===== config.mk =====
export PLATFORM = ihp-sg13g2
export DESIGN_NAME = alu_sequencer_flat
export DESIGN_NICKNAME = d
export VERILOG_FILES = /design/src/rtl/alu_if.sv /design/src/rtl/alu_sequencer.sv /design/src/flat_wrapper.sv
export SDC_FILE = /design/constraint.sdc
export NUM_CORES = 1
export LEC_CHECK = 0
export BUFFER_PORTS_ARGS = -buffer_cell sg13g2_buf_2
export CORE_ASPECT_RATIO = 1.2
export CORE_MARGIN = 20
export CORE_UTILIZATION = 25
export CTS_BUF_LIST = sg13g2_buf_8
export DETAILED_ROUTE_END_ITERATION = 6
export PLACE_DENSITY = 0.39
export SETUP_SLACK_MARGIN = 0.3
export SYNTH_ARGS = -nofsm -noshare
export SYNTH_HDL_FRONTEND = slang
export SYNTH_SLANG_ARGS = --single-unit

===== constraint.sdc =====
create_clock -name clk -period 3.32 [get_ports clk]
set_input_delay 0.664 -clock clk [delete_from_list [all_inputs] [get_ports clk]]
set_output_delay 0.664 -clock clk [all_outputs]
set_load 0.03 [all_outputs]

===== src/rtl/alu_if.sv =====
// alu_if: request/result bundle between the register-file side and alu_sequencer
interface alu_if #(parameter int DATA_WIDTH = 16);
  logic start;
  logic [3:0] opcode;
  logic [DATA_WIDTH-1:0] operand_a, operand_b, data_in_acc_alu;
  logic busy, done, signal_save_after_alu;
  logic flag_z, flag_n, flag_c, flag_v;
  modport master (
    output start, opcode, operand_a, operand_b,
    input busy, done, data_in_acc_alu, signal_save_after_alu, flag_z, flag_n, flag_c, flag_v
  );
  modport slave (
    input start, opcode, operand_a, operand_b,
    output busy, done, data_in_acc_alu, signal_save_after_alu, flag_z, flag_n, flag_c, flag_v
  );
endinterface


===== src/rtl/alu_sequencer.sv =====
// alu_sequencer: multi-cycle ALU feeding the accumulator write port
module alu_sequencer #(parameter int DATA_WIDTH = 16) (
  input logic clk,
  input logic rst,
  alu_if.slave bus
);
  localparam int M = DATA_WIDTH - 1;
  localparam int CW = $clog2(DATA_WIDTH + 1);
  localparam int SW = $clog2(DATA_WIDTH);
  localparam logic [CW-1:0] LAST = CW'(DATA_WIDTH);
  localparam logic [DATA_WIDTH:0] ONE = 1;
  typedef enum logic [1:0] {IDLE, EXEC, ITER, DONE} state_t;
  state_t state, state_n;
  logic [3:0] op;
  logic [M:0] a, b, r, q, res, div_d;
  logic [CW-1:0] cnt;
  logic c, v, ge;
  logic [DATA_WIDTH:0] mul_s, div_t;
  logic [SW-1:0] sh;
  always_ff @(posedge clk or posedge rst)
    if (rst) state <= IDLE;
    else state <= state_n;
  always_comb begin
    state_n = state;
    if (state == IDLE && bus.start)
      state_n = (bus.opcode inside {4'd11, 4'd12, 4'd13} && bus.operand_b != '0) ? ITER : EXEC;
    else if (state == EXEC || (state == ITER && cnt == LAST)) state_n = DONE;
    else if (state == DONE) state_n = IDLE;
  end
  // res/c/v read only latched registers, so they stay valid through DONE and feed the output load
  always_comb begin
    res = '0;
    c = 1'b0;
    v = 1'b0;
    sh = b[SW-1:0];
    mul_s = {1'b0, r} + {1'b0, q[0] ? a : '0};
    div_t = {r, q[M]};
    ge = div_t >= {1'b0, b};
    div_d = div_t[M:0] - b;
    case (op)
      4'd0: begin
        {c, res} = {1'b0, a} + {1'b0, b};
        v = a[M] == b[M] && res[M] != a[M];
      end
      4'd1, 4'd14: begin
        {c, res} = {1'b0, a} - {1'b0, b};
        v = a[M] != b[M] && res[M] != a[M];
      end
      4'd2: res = a & b;
      4'd3: res = a | b;
      4'd4: res = a ^ b;
      4'd5: res = ~a;
      4'd6: {c, res} = {1'b0, a} << sh;
      4'd7: {res, c} = {a, 1'b0} >> sh;
      4'd8: {res, c} = $signed({a, 1'b0}) >>> sh;
      4'd9: begin
        {c, res} = {1'b0, a} + ONE;
        v = ~a[M] & res[M];
      end
      4'd10: begin
        {c, res} = {1'b0, a} - ONE;
        v = a[M] & ~res[M];
      end
      4'd11: begin
        res = q;
        c = |r;
      end
      4'd12: begin
        res = b == '0 ? '1 : q;
        v = b == '0;
      end
      4'd13: begin
        res = b == '0 ? a : r;
        v = b == '0;
      end
      default: ;
    endcase
  end
  assign bus.busy = state != IDLE;
  // MUL keeps {r,q} as a right-shifting product; DIV shifts the dividend out of q into remainder r
  always_ff @(posedge clk or posedge rst)
    if (rst) begin
      op <= '0;
      a <= '0;
      b <= '0;
      r <= '0;
      q <= '0;
      cnt <= '0;
      bus.done <= 1'b0;
      bus.signal_save_after_alu <= 1'b0;
      bus.data_in_acc_alu <= '0;
      {bus.flag_z, bus.flag_n, bus.flag_c, bus.flag_v} <= '0;
    end else begin
      bus.done <= state == DONE;
      bus.signal_save_after_alu <= state == DONE && op < 4'd14;
      if (state == IDLE && bus.start) begin
        op <= bus.opcode;
        a <= bus.operand_a;
        b <= bus.operand_b;
        r <= '0;
        q <= bus.opcode == 4'd11 ? bus.operand_b : bus.operand_a;
        cnt <= '0;
      end
      if (state == ITER && cnt != LAST) begin
        cnt <= cnt + 1'b1;
        r <= op == 4'd11 ? mul_s[DATA_WIDTH:1] : ge ? div_d : div_t[M:0];
        q <= op == 4'd11 ? {mul_s[0], q[M:1]} : {q[M-1:0], ge};
      end
      if (state == DONE && op != 4'd15) begin
        {bus.flag_z, bus.flag_n, bus.flag_c, bus.flag_v} <= {res == '0, res[M], c, v};
        if (op != 4'd14) bus.data_in_acc_alu <= res;
      end
    end
endmodule


===== src/flat_wrapper.sv =====
// flat-port wrapper written by rule: the top's interface ports become plain ports
module alu_sequencer_flat 
#(parameter int DATA_WIDTH = 16)
  (clk, rst, bus_start, bus_opcode, bus_operand_a, bus_operand_b, bus_busy, bus_done, bus_data_in_acc_alu, bus_signal_save_after_alu, bus_flag_z, bus_flag_n, bus_flag_c, bus_flag_v);
  alu_if #(.DATA_WIDTH(DATA_WIDTH)) bus_i ();
  input logic clk;
  input logic rst;
  input wire logic [$bits(bus_i.start)-1:0] bus_start;
  input wire logic [$bits(bus_i.opcode)-1:0] bus_opcode;
  input wire logic [$bits(bus_i.operand_a)-1:0] bus_operand_a;
  input wire logic [$bits(bus_i.operand_b)-1:0] bus_operand_b;
  output wire logic [$bits(bus_i.busy)-1:0] bus_busy;
  output wire logic [$bits(bus_i.done)-1:0] bus_done;
  output wire logic [$bits(bus_i.data_in_acc_alu)-1:0] bus_data_in_acc_alu;
  output wire logic [$bits(bus_i.signal_save_after_alu)-1:0] bus_signal_save_after_alu;
  output wire logic [$bits(bus_i.flag_z)-1:0] bus_flag_z;
  output wire logic [$bits(bus_i.flag_n)-1:0] bus_flag_n;
  output wire logic [$bits(bus_i.flag_c)-1:0] bus_flag_c;
  output wire logic [$bits(bus_i.flag_v)-1:0] bus_flag_v;
  assign bus_i.start = bus_start;
  assign bus_i.opcode = bus_opcode;
  assign bus_i.operand_a = bus_operand_a;
  assign bus_i.operand_b = bus_operand_b;
  assign bus_busy = bus_i.busy;
  assign bus_done = bus_i.done;
  assign bus_data_in_acc_alu = bus_i.data_in_acc_alu;
  assign bus_signal_save_after_alu = bus_i.signal_save_after_alu;
  assign bus_flag_z = bus_i.flag_z;
  assign bus_flag_n = bus_i.flag_n;
  assign bus_flag_c = bus_i.flag_c;
  assign bus_flag_v = bus_i.flag_v;
  alu_sequencer #(.DATA_WIDTH(DATA_WIDTH)) u_core (.clk(clk), .rst(rst), .bus(bus_i));
endmodule

==> results of run 1 <==
[worst reg2reg max path, stage delays in order, from the launching register on]
cell	delay, ps
dfrbpq_1	300
buf_4	150
and3_1	90
a221oi_1	100
buf_2	130
buf_1	100
nor2_1	60
a221oi_1	260
a221oi_1	170
o21ai_1	260
nand2_1	270
xnor2_1	160
a221oi_1	330
and2_1	170
nand4_1	100
o21ai_1	110
[state kept, by name, summed over array words and instances (netlist names)]
name                              flops
u_core.a                             16
u_core.bus.signal_save_after_alu      1
u_core.op                             4
u_core.bus.flag_n                     1
u_core.r                             16
u_core.cnt                            5
u_core.state                          2
u_core.bus.flag_v                     1
u_core.bus.flag_c                     1
u_core.b                             16
u_core.bus.data_in_acc_alu           16
u_core.q                             16
u_core.bus.done                       1
u_core.bus.flag_z                     1
[final cells by class]
class	count	area share, %
Clock buffer	17	1.75
Clock inverter	15	0.356
Inverter	61	1.54
Multi-Input combinational cell	1460	65.0
Sequential cell	97	20.7
Timing Repair Buffer	305	10.7
[path summary, 6_finish.rpt]
check | end | startpoint | depth (start not counted)
setup / recovery | u_core.bus.flag_z | u_core.a[1] | 15
hold / removal | u_core.bus.data_in_acc_alu[14] | u_core.bus.data_in_acc_alu[14] | 2
setup reg to reg | u_core.bus.flag_z | u_core.a[1] | 15
hold reg to reg | u_core.bus.data_in_acc_alu[14] | u_core.bus.data_in_acc_alu[14] | 2
max in group asynchronous | u_core.r[13] | rst | 5
min in group asynchronous | u_core.q[0] | rst | 2
[layout by cell type (no fill, tap or decap), drive strengths merged]
cell type / Yosys / routed
or2: 19 / 19
nor2: 174 / 174
nand2b: 43 / 43
mux2: 93 / 93
nand3b: 11 / 11
nand3: 100 / 100
nor3: 42 / 42
buf: 249 / 322
and2: 34 / 34
nor4: 31 / 31
xor2: 23 / 23
a21oi: 126 / 126
nand2: 233 / 233
nor2b: 28 / 28
a22oi: 64 / 64
xnor2: 52 / 52
dfrbpq: 97 / 97
a221oi: 42 / 42
a21o: 32 / 32
inv: 61 / 76
nand4: 36 / 36
and4: 7 / 7
o21ai: 238 / 238
and3: 8 / 8
mux4: 11 / 11
or4: 4 / 4
or3: 9 / 9
[power by group]
group | switching [mW] | total, mW | internal, mW
clock | 0.402 | 0.794 | 0.389
combinational | 5.24 | 8.15 | 2.90
sequential | 0.515 | 2.85 | 2.34
[repair_timing]
action                     4_1_cts  5_1_grt
setup buffers                    0        8
pin swaps                        0        7
resized for setup                1        8
setup endpoints to repair        1        6
[layer usage]
layer	wire length, um	vias to the layer above	GRT usage, %
Metal5	122	-	0
Metal4	6870	22	0.564
Metal3	36400	735	14.4
Metal2	42300	7206	23.6
Metal1	-	6728	-
[metrics by stage]
| step | util [%] | worst slack [ps] | area (um2) |
|---|---|---|---|
| 2_1_floorplan | - | 777 | 22700 |
| 3_3_place_gp | 25.0 | 400 | 22400 |
| 3_5_place_dp | 25.0 | 321 | 22400 |
| 4_1_cts | 25.6 | 374 | 22800 |
| 5_1_grt | 25.7 | 268 | 23000 |
| 6_report | 25.7 | 441 | 23000 |
[cell families after synthesis]
family	after synthesis	synth area share (%)
XOR/XNOR	75	4.80
flip-flops	97	20.9
multiplexers	104	9.29
buffers and inverters	310	13.5
AND/OR/NAND/NOR	779	29.4
AO/OA/AOI/OAI	502	22.1
==> summary by stage, run 1 <==
Finish
The filler-free cell count of the finished design is about 2.0k. In the final layout, flip-flops and latches occupy approximately 4800 um2. The fraction of final layout cells sized beyond drive strength 1 is around 6.5%. The area of combinational cells with multiple inputs is ~15,000 um2. In the final design database the tool counted slightly below 2k nets. Counting the fill cells in the layout gives about 6.5k. The number of diodes added for antenna fixing is 0.

The signed area change from the synthesized netlist to the final layout is 1.15%.

STA
The worst hold slack across all endpoints is a little under 300 ps. The hold violation total from the final report came to 0. The count of final setup violators is 0. The total count of max-transition violations in the final report is 0. The peak clock frequency supported by timing is roughly 350 MHz. The final critical path takes up 86.7% of the cycle. Measured against its own limit, the worst slew margin works out to 71.0%. The final critical-path required period is 2880 ps. Setup repair after global routing could not meet its margin everywhere.

The setup skew after layout is 18.5 ps. The number of max-fanout violations in the final report is 1. Summed over all failing endpoints, the final setup total negative slack is 0 ps. The transition time at the pin with the least slew margin is 726 ps.

Detailed routing
The average vias per placed instance is around 7.5. The average wire length per cell after detail routing is 43.8 um. The remaining antenna violation count is 0. The remaining design rule violation count is 0. The number of iterations in the first detailed-routing pass is 5. After detailed routing, the total wire length is 85.7 mm. The detailed router finished its first iteration with between 1k and 1.5k violations. Summing over every cut layer, the via total after detailed routing is ~15k.

Setup path
In this run the register-to-register setup slack is 440 ps. STA puts the critical path data arrival time at 3010 ps. The category of the most critical setup path is register to register. The type of element capturing the critical path is a register.

Among cell families on the critical path, the largest total delay comes from compound AO/OA/AOI/OAI gates. The largest fanout on the critical path is 7. The cell repeated most along the worst path is a221oi_1. The total buffers and inverters traversed by the critical path is 3. The critical path data required time is 3450 ps. Among all stages on the critical path, the largest delay is contributed by a221oi_1. STA classifies the critical path startpoint as a register. The longest individual stage delay on the worst path is 330 ps. The signal on the critical path passes through buf_4 > and3_1 > a221oi_1 > buf_2 > buf_1 > nor2_1 > a221oi_1 > a221oi_1 > o21ai_1 > nand2_1 > xnor2_1 > a221oi_1 > and2_1 > nand4_1 > o21ai_1.

Placed design
Including well taps, the total number of placed cells is ~1.9k. Detailed placement ended at an HPWL of 71.2 mm. The congestion estimate from routability-driven global placement came to 0.548. The number of buffers inserted by port buffering is 61.

Floorplanning
During tapcell insertion the tool placed 0 well taps. The floorplan step defined a core boundary enclosing just under 90,000 um2. The die boundary width is between 300 and 400 um. The die area is roughly 120,000 um2. During I/O placement, the number of pins put on the boundary was 62. From bottom edge to top edge, the die measures ~370 um. The effective utilization at floorplan is approximately 25%.

The placement row count is 86.

Synthesis
In the post-synthesis netlist, the biggest area contributors are dfrbpq_1 (21%), o21ai_1 (9.5%), nand2_1 (7.4%). Synthesis handed over a netlist of 1,867 instances. The synthesized design contains between 90 and 100 register bits. After synthesis, the most frequently instantiated cells are o21ai_1 (238), nand2_1 (231), nor2_1 (171), buf_1 (164), a21oi_1 (126).

The summed instance area of the synthesized netlist is 22,700 um2. The average footprint of a synthesized cell is about 12 um2. Of the post-synthesis cell area, the dominant cell type holds a little over a fifth. The number of different library cells in the post-synthesis netlist is 39. The number of nets handed over by synthesis was 1,906. The leading register cell type out of synthesis is dfrbpq_1. The register area share after synthesis is a little over a fifth. The total number of yosys warnings is 1. The biggest area contributor in the post-synthesis netlist is dfrbpq_1.

The most instantiated library cell after synthesis is o21ai_1.

CTS
The tree is rooted in a buf_8. After clock tree synthesis, the clock-pin slew on the worst setup and hold paths is 40 ps. The clock tree from TritonCTS is done.

The number of clock sinks seen by CTS is 97. The number of hold buffers added after CTS was 0. The count of H-tree levels built during CTS is 4. The clock reaches the later pin of the worst-skew pair after approximately 270 ps. The maximum buffer depth of the clock tree is 2.

The number of clock buffers added by TritonCTS is 17.

Status
The checks that failed: fanout limit. The run finished, with violations left.

Global route
In the global route stage, overall resource usage came out at a little under a tenth. The via count of the first global-routing pass is between 10k and 15k. The total congestion overflow is 0.

The initial antenna violation count is 0. Entering global routing, the biggest net connects 17 pins. The first-pass GRT wire length is ~120 mm.

Pwr
The power density over the cells is 514 nW/um2. The analysis attributes to cell leakage a power of 4180 nW. The worst IR drop on VDD is approximately 5600 uV.

The overall power of the completed layout is 11.8 mW.

Hold path
The type of the tightest min-delay check is register to register.

Run
The max-cap violation count is 0.
Power figures use the tool's default switching activity.
==> run 2, diff against run 1 <==
--- a/config.mk
+++ b/config.mk
@@ -5,13 +5,15 @@
 export SDC_FILE = /design/constraint.sdc
 export NUM_CORES = 1
 export LEC_CHECK = 0
+export ABC_AREA = 1
 export BUFFER_PORTS_ARGS = -buffer_cell sg13g2_buf_2
 export CORE_ASPECT_RATIO = 1.2
 export CORE_MARGIN = 20
 export CORE_UTILIZATION = 25
 export CTS_BUF_LIST = sg13g2_buf_8
 export DETAILED_ROUTE_END_ITERATION = 6
-export PLACE_DENSITY = 0.39
+export PLACE_DENSITY = 0.4
+export RECOVER_POWER = 25
 export SETUP_SLACK_MARGIN = 0.3
 export SYNTH_ARGS = -nofsm -noshare
 export SYNTH_HDL_FRONTEND = slang
==> summary by stage, run 2 <==
Pwr
The reported leakage power is 3490 nW (-17%). The net switching fraction of the power is 50.9% (-1.4 points). The clock network power share is 8.0% (+1.3 points). The combinational share of power was 61.4% (-7.7 points).

The sequential share of power was 30.6% (+6.4 points). The worst IR drop on VDD is 8510 uV (+51%). The cell-internal power is 4.56 mW (-19%). The power density over the cells was 465 nW/um2 (-9.4%).

The power spent charging and discharging nets is 4.72 mW (-23%). The overall power of the completed layout was 9.28 mW (-21%).

Finish
The post-layout utilization of the core came to 26.4% (+0.68 points). The fraction of final layout cells sized beyond drive strength 1 came to 8.71% (+2.2 points). The total of fill cells in the finished design is 5,560 (-14%). The sequential cell area in the final layout is 4760 um2 (+0.11%). In the layout the commonest cells are nand2_1 (315), inv_1 (220), nor2_1 (214). The filler-free cell count of the finished design is 1,894 (-3.1%).

The most frequent standard cell in the layout excluding fill and tap cells is nand2_1. The post-route standard cell area excluding fillers is 19,900 um2 (-13%). The area of combinational cells with multiple inputs is 11,600 um2 (-22%).

The number of diodes added for antenna fixing is 0 (unchanged). The signed area change from the synthesized netlist to the final layout is 3.64%. The number of nets in the layout is 1,920 (-3.1%).

Floorplanning
The placement row count is 79 (-8.1%). The die boundary width is 293 um (-6.9%). The effective utilization at floorplan came to 25.5% (+0.046 points). The top-level port count was 62 (unchanged). The number of well taps is 0 (unchanged).

The die extent in y is 344 um (-7.1%). The core area is 75,500 um2 (-15%). The die area was 101,000 um2 (-13%).

Detailed routing
The average wire length per cell after detail routing is 36.3 um (-17%). The total routed wirelength is 68.8 mm (-20%). The remaining design rule violation count came to 0 (unchanged). The DRC marker count from the first detailed-route iteration is 986 (-27%). The number of iterations in the first detailed-routing pass is 5 (unchanged). The average vias per placed instance was 6.72 (-11%). The overall via count from detail_route is 12.7k (-13%).

The remaining antenna violation count is 0 (unchanged).

Synthesis
The top-area cell type share of the netlist area is 24.7% (+3.8 points). The summed instance area of the synthesized netlist is 19,200 um2 (-15%). The number of different library cells in the post-synthesis netlist is 35 (-10%).

The total number of yosys warnings was 1 (unchanged). The cell count after synthesis is 1,777 (-4.8%). The total of flip-flops plus latches after synthesis is 97 (unchanged). nand2_1 is the most common cell in the netlist. The register area share after synthesis came to 24.7% (+3.8 points). Yosys attributes the largest share of cell area to dfrbpq_1 (25%), nand2_1 (12%), o21ai_1 (9.1%). The synthesized design spends more area on one cell type than any other, namely dfrbpq_1. The number of nets in the synthesized netlist came to 1,816 (-4.7%). Ranked by instance count, the synthesized netlist is headed by nand2_1 (315), nor2_1 (215), inv_1 (206), o21ai_1 (192), a21oi_1 (166).

The average footprint of a synthesized cell is 10.8 um2 (-11%). The leading register cell type out of synthesis is dfrbpq_1.

STA
The count of final setup violators is 0 (unchanged). Setup repair after global routing left no endpoint under its margin. The worst hold slack across all endpoints is 290 ps (-0.473 ps). The post-route fraction of the period consumed by the critical path is 86.2% (-0.48 points). The final critical-path setup slack came to 457 ps (+16.0 ps). The number of max-fanout violations in the final report came to 1 (unchanged). The total count of max-transition violations in the final report is 0 (unchanged). The setup skew after layout came to 14.6 ps (-3.86 ps). The setup total negative slack came to 0 ps (unchanged). The peak clock frequency supported by timing is 349 MHz (+0.56%). The final critical-path required period is 2860 ps (-16.0 ps).

The headroom to the max-slew limit was 67.6% (-3.4 points). The hold violation total from the final report is 0 (unchanged). The transition time at the pin with the least slew margin was 812 ps (+85.3 ps).

Global route
The initial antenna violation count is 0 (unchanged). The first-pass GRT wire length is 98.5 mm (-17%). The total congestion overflow is 0 (unchanged). The pin count of the biggest net entering global routing came to 17 (unchanged). The global routing usage summed across all routing layers was 9.00% (-0.43 points). The via count of the first global-routing pass was 12.2k (-12%).

Status
The checks that failed: fanout limit. The run finished, with violations left.

Placed design
The HPWL after detailed placement is 58.3 mm (-18%). The setup slack after placement is 365 ps (+44.6 ps). The number of buffers inserted by port buffering was 61 (unchanged).

The final weighted congestion in routability-driven placement is 0.500 (-8.7%). The total instance count after detailed placement is 1,854 (-3.2%). The total cell area at the placement stage is 19,400 um2 (-13%).

Hold path
In this run the most critical hold path is launched from u_core.bus.data_in_acc_alu[15]. The type of the tightest min-delay check is register to register.

Setup path
The critical path goes through nor2_1 > inv_1 > nor2_1 > inv_1 > nor2_1 > nor4_1 > nand3_1 > nor3_1 > nand4_1 > nor2b_1 > nor2b_1 > nand4_1 > nor3_1 > nand2_1 > nor3_1 > nand4_1 > nor2_1 > nand2_2 > nand2_2. The total buffers and inverters traversed by the critical path is 2 (-1). The slowest cell on the critical path is inv_1. The critical register-to-register path startpoint is u_core.op[2]. The category of the most critical setup path is register to register. Among cell families on the critical path, the largest total delay comes from simple AND/OR/NAND/NOR gates.

The cell repeated most along the worst path is nor2_1. The critical path startpoint category is a register. The data arrival time of the critical path is 3010 ps (about the same).

The longest individual stage delay on the worst path is 270 ps (-60 ps). The critical path data required time is 3470 ps (+20 ps). The largest fanout on the critical path is 7 (unchanged). In this run the worst setup path begins at u_core.op[2].

The type of element capturing the critical path is a register.

CTS
The count of H-tree levels built during CTS is 4 (unchanged). The clock tree from TritonCTS is done. The total clock buffers created by CTS is 17 (unchanged). The hold buffer count at cts came to 0 (unchanged).

The root buffer cell is buf_8. The clock latency of the later-clocked register in the worst-skew pair is 260 ps (about the same). The maximum buffer depth of the clock tree came to 2 (unchanged). The clock transition at the registers of the reported paths was 40 ps (about the same). The number of clock sinks seen by CTS was 97 (unchanged).

Run
The max-cap violation count is 0 (unchanged).
## run 2: cell count changes in the layout (fill, tap and decap cells not counted), sizes merged, moves of 25 or more
cell    previous run  this run
mux2              93        11
buf              322       232
o21ai            238       192
nor2             174       230
inv               76       256
a221oi            42        11
and2              34         9
a21oi            126       169
nand2            233       338
xnor2             52        21
## run 2: what timing repair did
action                     in CTS  in global routing
setup endpoints to repair       0                 19
resized for setup               0                  7
setup buffers                   0                  8
## run 2: routing by layer
layer | vias up | share of wire, % | wire [um] | track usage (%)
Metal2 | 6026 | 49 | 33500 | 22.3
Metal3 | 593 | 43 | 29500 | 13.8
Metal1 | 6089 | - | - | -
Metal5 | - | 0.20 | 135 | 0
Metal4 | 18 | 8.1 | 5590 | 0.745
## run 2: worst reg2reg max path, stage delays in order (launching register included)
cell      delay (ps)
dfrbpq_1         250
nor2_1            70
inv_1             70
nor2_1            90
inv_1            270
nor2_1            80
nor4_1           250
nand3_1          210
nor3_1           140
nand4_1          130
nor2b_1          130
nor2b_1          130
nand4_1          130
nor3_1           230
nand2_1          100
nor3_1           140
nand4_1          150
nor2_1           100
nand2_2           60
nand2_2           30
## run 2: cell families after synthesis
group | Yosys count | synth area share [%]
muxes | 11 | 1.04
xor gates and xnor gates | 28 | 2.11
and+or+nand+nor | 830 | 35.3
AOI/OAI and AO/OA | 440 | 22.0
DFF | 97 | 24.7
buffers and inverters | 371 | 14.9
## run 2: layout make-up
| cell class | count | area share, % |
|---|---|---|
| flip-flops and latches | 97 | 23.9 |
| inverters | 241 | 7.03 |
| clock buffers | 17 | 2.01 |
| clock inverters | 15 | 0.409 |
| repair buffers | 215 | 8.38 |
| multi-input cells | 1309 | 58.3 |
## run 2: final timing paths
kind,endpoint,slack (ps),cells after the start
max,u_core.bus.flag_z,460,19
min,u_core.bus.data_in_acc_alu[15],290,2
max reg2reg,u_core.bus.flag_z,460,19
min reg2reg,u_core.bus.data_in_acc_alu[15],290,2
max in group asynchronous,u_core.bus.flag_v,1630,5
min in group asynchronous,u_core.state[0],880,2
## run 2: power groups by stage
stage | Sequential [mW] | Combinational (mW) | Clock, mW
after floorplan | 2.60 | 4.20 | 0
after global placement | 2.86 | 5.63 | 0
after detailed placement | 2.86 | 5.60 | 0
after CTS | 2.84 | 5.63 | 0.767
after global routing | 2.90 | 6.34 | 0.815
final | 2.84 | 5.70 | 0.742
==> run 3, diff against run 2 <==
==> constraint.sdc (replaced) <==
create_clock -name clk -period 3.3 [get_ports clk]
set_input_delay 0.66 -clock clk [delete_from_list [all_inputs] [get_ports clk]]
set_output_delay 0.66 -clock clk [all_outputs]
set_load 0.03 [all_outputs]
==> summary by stage, run 3 (synthesized netlist as in run 2, its figures left out) <==
STA
Setup repair after global routing left no endpoint under its margin. The total count of max-transition violations in the final report is 0 (unchanged). The headroom to the max-slew limit is 69.0% (+1.4 points).

The count of final setup violators is 0 (unchanged). The post-route fraction of the period consumed by the critical path is 85.3% (-0.98 points). The hold violation total from the final report is 0 (unchanged).

The transition time at the pin with the least slew margin is 776 ps (-35.4 ps). The setup skew after layout is 29.6 ps (+15.0 ps). The number of max-fanout violations in the final report is 1 (unchanged).

The peak clock frequency supported by timing is 355 MHz (+1.8%). The setup total negative slack was 0 ps (unchanged). The final critical-path required period is 2810 ps (-49.8 ps).

Finish
The fraction of final layout cells sized beyond drive strength 1 was 8.52% (-0.19 points). The number of diodes added for antenna fixing is 0 (unchanged). Leaving out fill and tap cells, the most frequent cell in the layout is nand2_1. The number of nets in the layout came to 1,915 (-0.26%). Compared with the post-synthesis result, the final layout area differs by 3.43%. The library cells used most frequently in the layout, excluding fill and tap cells, are nand2_1 (315), inv_1 (221), nor2_1 (215). The total of fill cells in the finished design is 5,518 (-0.76%). The post-layout utilization of the core is 26.3% (-0.053 points).

The sequential cell area in the final layout is 4760 um2 (about the same). The area of combinational cells with multiple inputs is 11,600 um2 (about the same).

Floorplanning
The number of well taps is 0 (unchanged). The effective utilization at floorplan was 25.5% (unchanged). The top-level port count is 62 (unchanged). The die boundary width is 293 um (unchanged). The placement row count is 79 (unchanged). The die extent in y is 344 um (unchanged). The core area was 75,500 um2 (unchanged). The die area is 101,000 um2 (unchanged).

Detailed routing
The remaining antenna violation count is 0 (unchanged). The overall via count from detail_route is 12.8k (+0.71%). The average vias per placed instance is 6.78 (+0.97%). The average wire length per cell after detail routing is 36.4 um (+0.19%). The remaining design rule violation count is 0 (unchanged). The number of iterations in the first detailed-routing pass came to 5 (unchanged).

The total routed wirelength was 68.7 mm (about the same). The DRC marker count from the first detailed-route iteration is 986 (unchanged).

CTS
The maximum buffer depth of the clock tree is 2 (unchanged). The clock tree from TritonCTS is done. The total clock buffers created by CTS is 17 (unchanged). The clock latency of the later-clocked register in the worst-skew pair is 280 ps (+20 ps). The count of H-tree levels built during CTS is 4 (unchanged). The root buffer cell chosen for the clock tree is buf_8. The number of clock sinks seen by CTS is 97 (unchanged). The clock transition at the registers of the reported paths is 40 ps (about the same).

Global route
The first-pass GRT wire length is 98.1 mm (-0.42%). The pin count of the biggest net entering global routing was 17 (unchanged). The via count of the first global-routing pass came to 12.2k (+0.049%). The initial antenna violation count is 0 (unchanged). The total congestion overflow was 0 (unchanged).

The global routing usage summed across all routing layers is 8.96% (-0.033 points).

Status
The final reports fail on fanout limit. The run finished, with violations left.

Pwr
The clock network power share came to 8.1% (about the same). The worst IR drop on VDD is 9400 uV (+10%). The reported leakage power is 3500 nW (+0.40%). The sequential share of power is 30.6% (about the same). The power spent charging and discharging nets is 4.73 mW (+0.28%).

The power density over the cells came to 468 nW/um2 (+0.53%). The cell-internal power is 4.57 mW (+0.38%). The net switching fraction of the power is 50.8% (about the same). The combinational share of power is 61.3% (about the same). The overall power of the completed layout is 9.31 mW (+0.33%).

Setup path
The critical path data required time is 3460 ps (about the same). The data arrival time of the critical path was 2970 ps (-40 ps). The largest fanout on the critical path is 7 (unchanged). The worst setup path is launched from a register. The type of element capturing the critical path is a register.

The worst setup path is of the register to register kind.

Placed design
The number of buffers inserted by port buffering is 61 (unchanged). The final weighted congestion in routability-driven placement came to 0.509 (+1.8%). The HPWL after detailed placement came to 58.0 mm (-0.44%).

Run
The max-cap violation count was 0 (unchanged).

Hold path
In this run the worst hold path is classified as register to register.
run 3: cell types whose count changed in the layout (fill, tap and decap cells not counted):
cell / change
dfrbpq_2: -1
dfrbpq_1: +1
inv_2: -1
nor2_2: -1
inv_1: +1
buf_4: +1
buf_1: -4
nor2_1: +1
buf_2: -2
run 3: final cells by class:
class,count,share of cell area (%)
flip-flops and latches,97,23.9
inverters,241,7.04
repair buffers,210,8.23
multi-input cells,1309,58.4
clock buffers,17,2.01
clock inverters,15,0.410
run 3: worst paths after layout:
kind,startpoint,end,slack [ps],cells after the start
setup / recovery,u_core.op[2],u_core.bus.flag_z,490,19
hold / removal,u_core.cnt[3],u_core.cnt[3],290,2
setup reg to reg,u_core.op[2],u_core.bus.flag_z,490,19
hold reg to reg,u_core.cnt[3],u_core.cnt[3],290,2
max in group asynchronous,rst,u_core.bus.flag_c,1640,5
min in group asynchronous,rst,u_core.b[7],930,2
run 3: power groups by stage:
stage	Combinational [mW]	Sequential, mW	Clock [mW]
detailed placement	5.61	2.87	0
global route	6.33	2.92	0.824
global placement	5.66	2.88	0
floorplan	4.23	2.61	0
CTS	5.64	2.86	0.774
finish	5.70	2.85	0.757
run 3: critical path: stages, from the launching register on:
cell and delay, ps:
dfrbpq_1 260, nor2_1 80, inv_1 70, nor2_1 80, inv_1 270, nor2_1 80
nor4_1 230, nand3_1 190, nor3_1 130, nand4_1 130, nor2b_1 130, nor2b_1 130
nand4_1 170, nor3_1 220, nand2_1 110, nor3_1 120, nand4_1 120, nor2_1 100
nand2_2 60, nand2_2 30
run 3: routing by layer:
metal   part of all wire (%)  up-vias  GRT usage, %  wire, um
Metal2                    49     6127          22.3     33700
Metal3                    43      586          13.7     29700
Metal4                   7.6       10         0.779      5240
Metal1                     -     6093             -         -
Metal5                 0.083        -             0        57
run 3: timing repair:
action,in CTS,in global routing
endpoints found under the setup margin,0,14
gates resized for setup,0,5
setup buffers,0,2
hold buffers,0,0
run 3: through the flow:
step	cell area (um2)	hold WS [ps]	std cells	setup WS [ps]
after detailed placement	19400	280	1855	349
after global placement	19400	280	1855	346
after CTS	19900	291	1887	318
after floorplan	19200	266	1777	761
after global routing	19900	316	1889	302
final	19900	286	1889	486
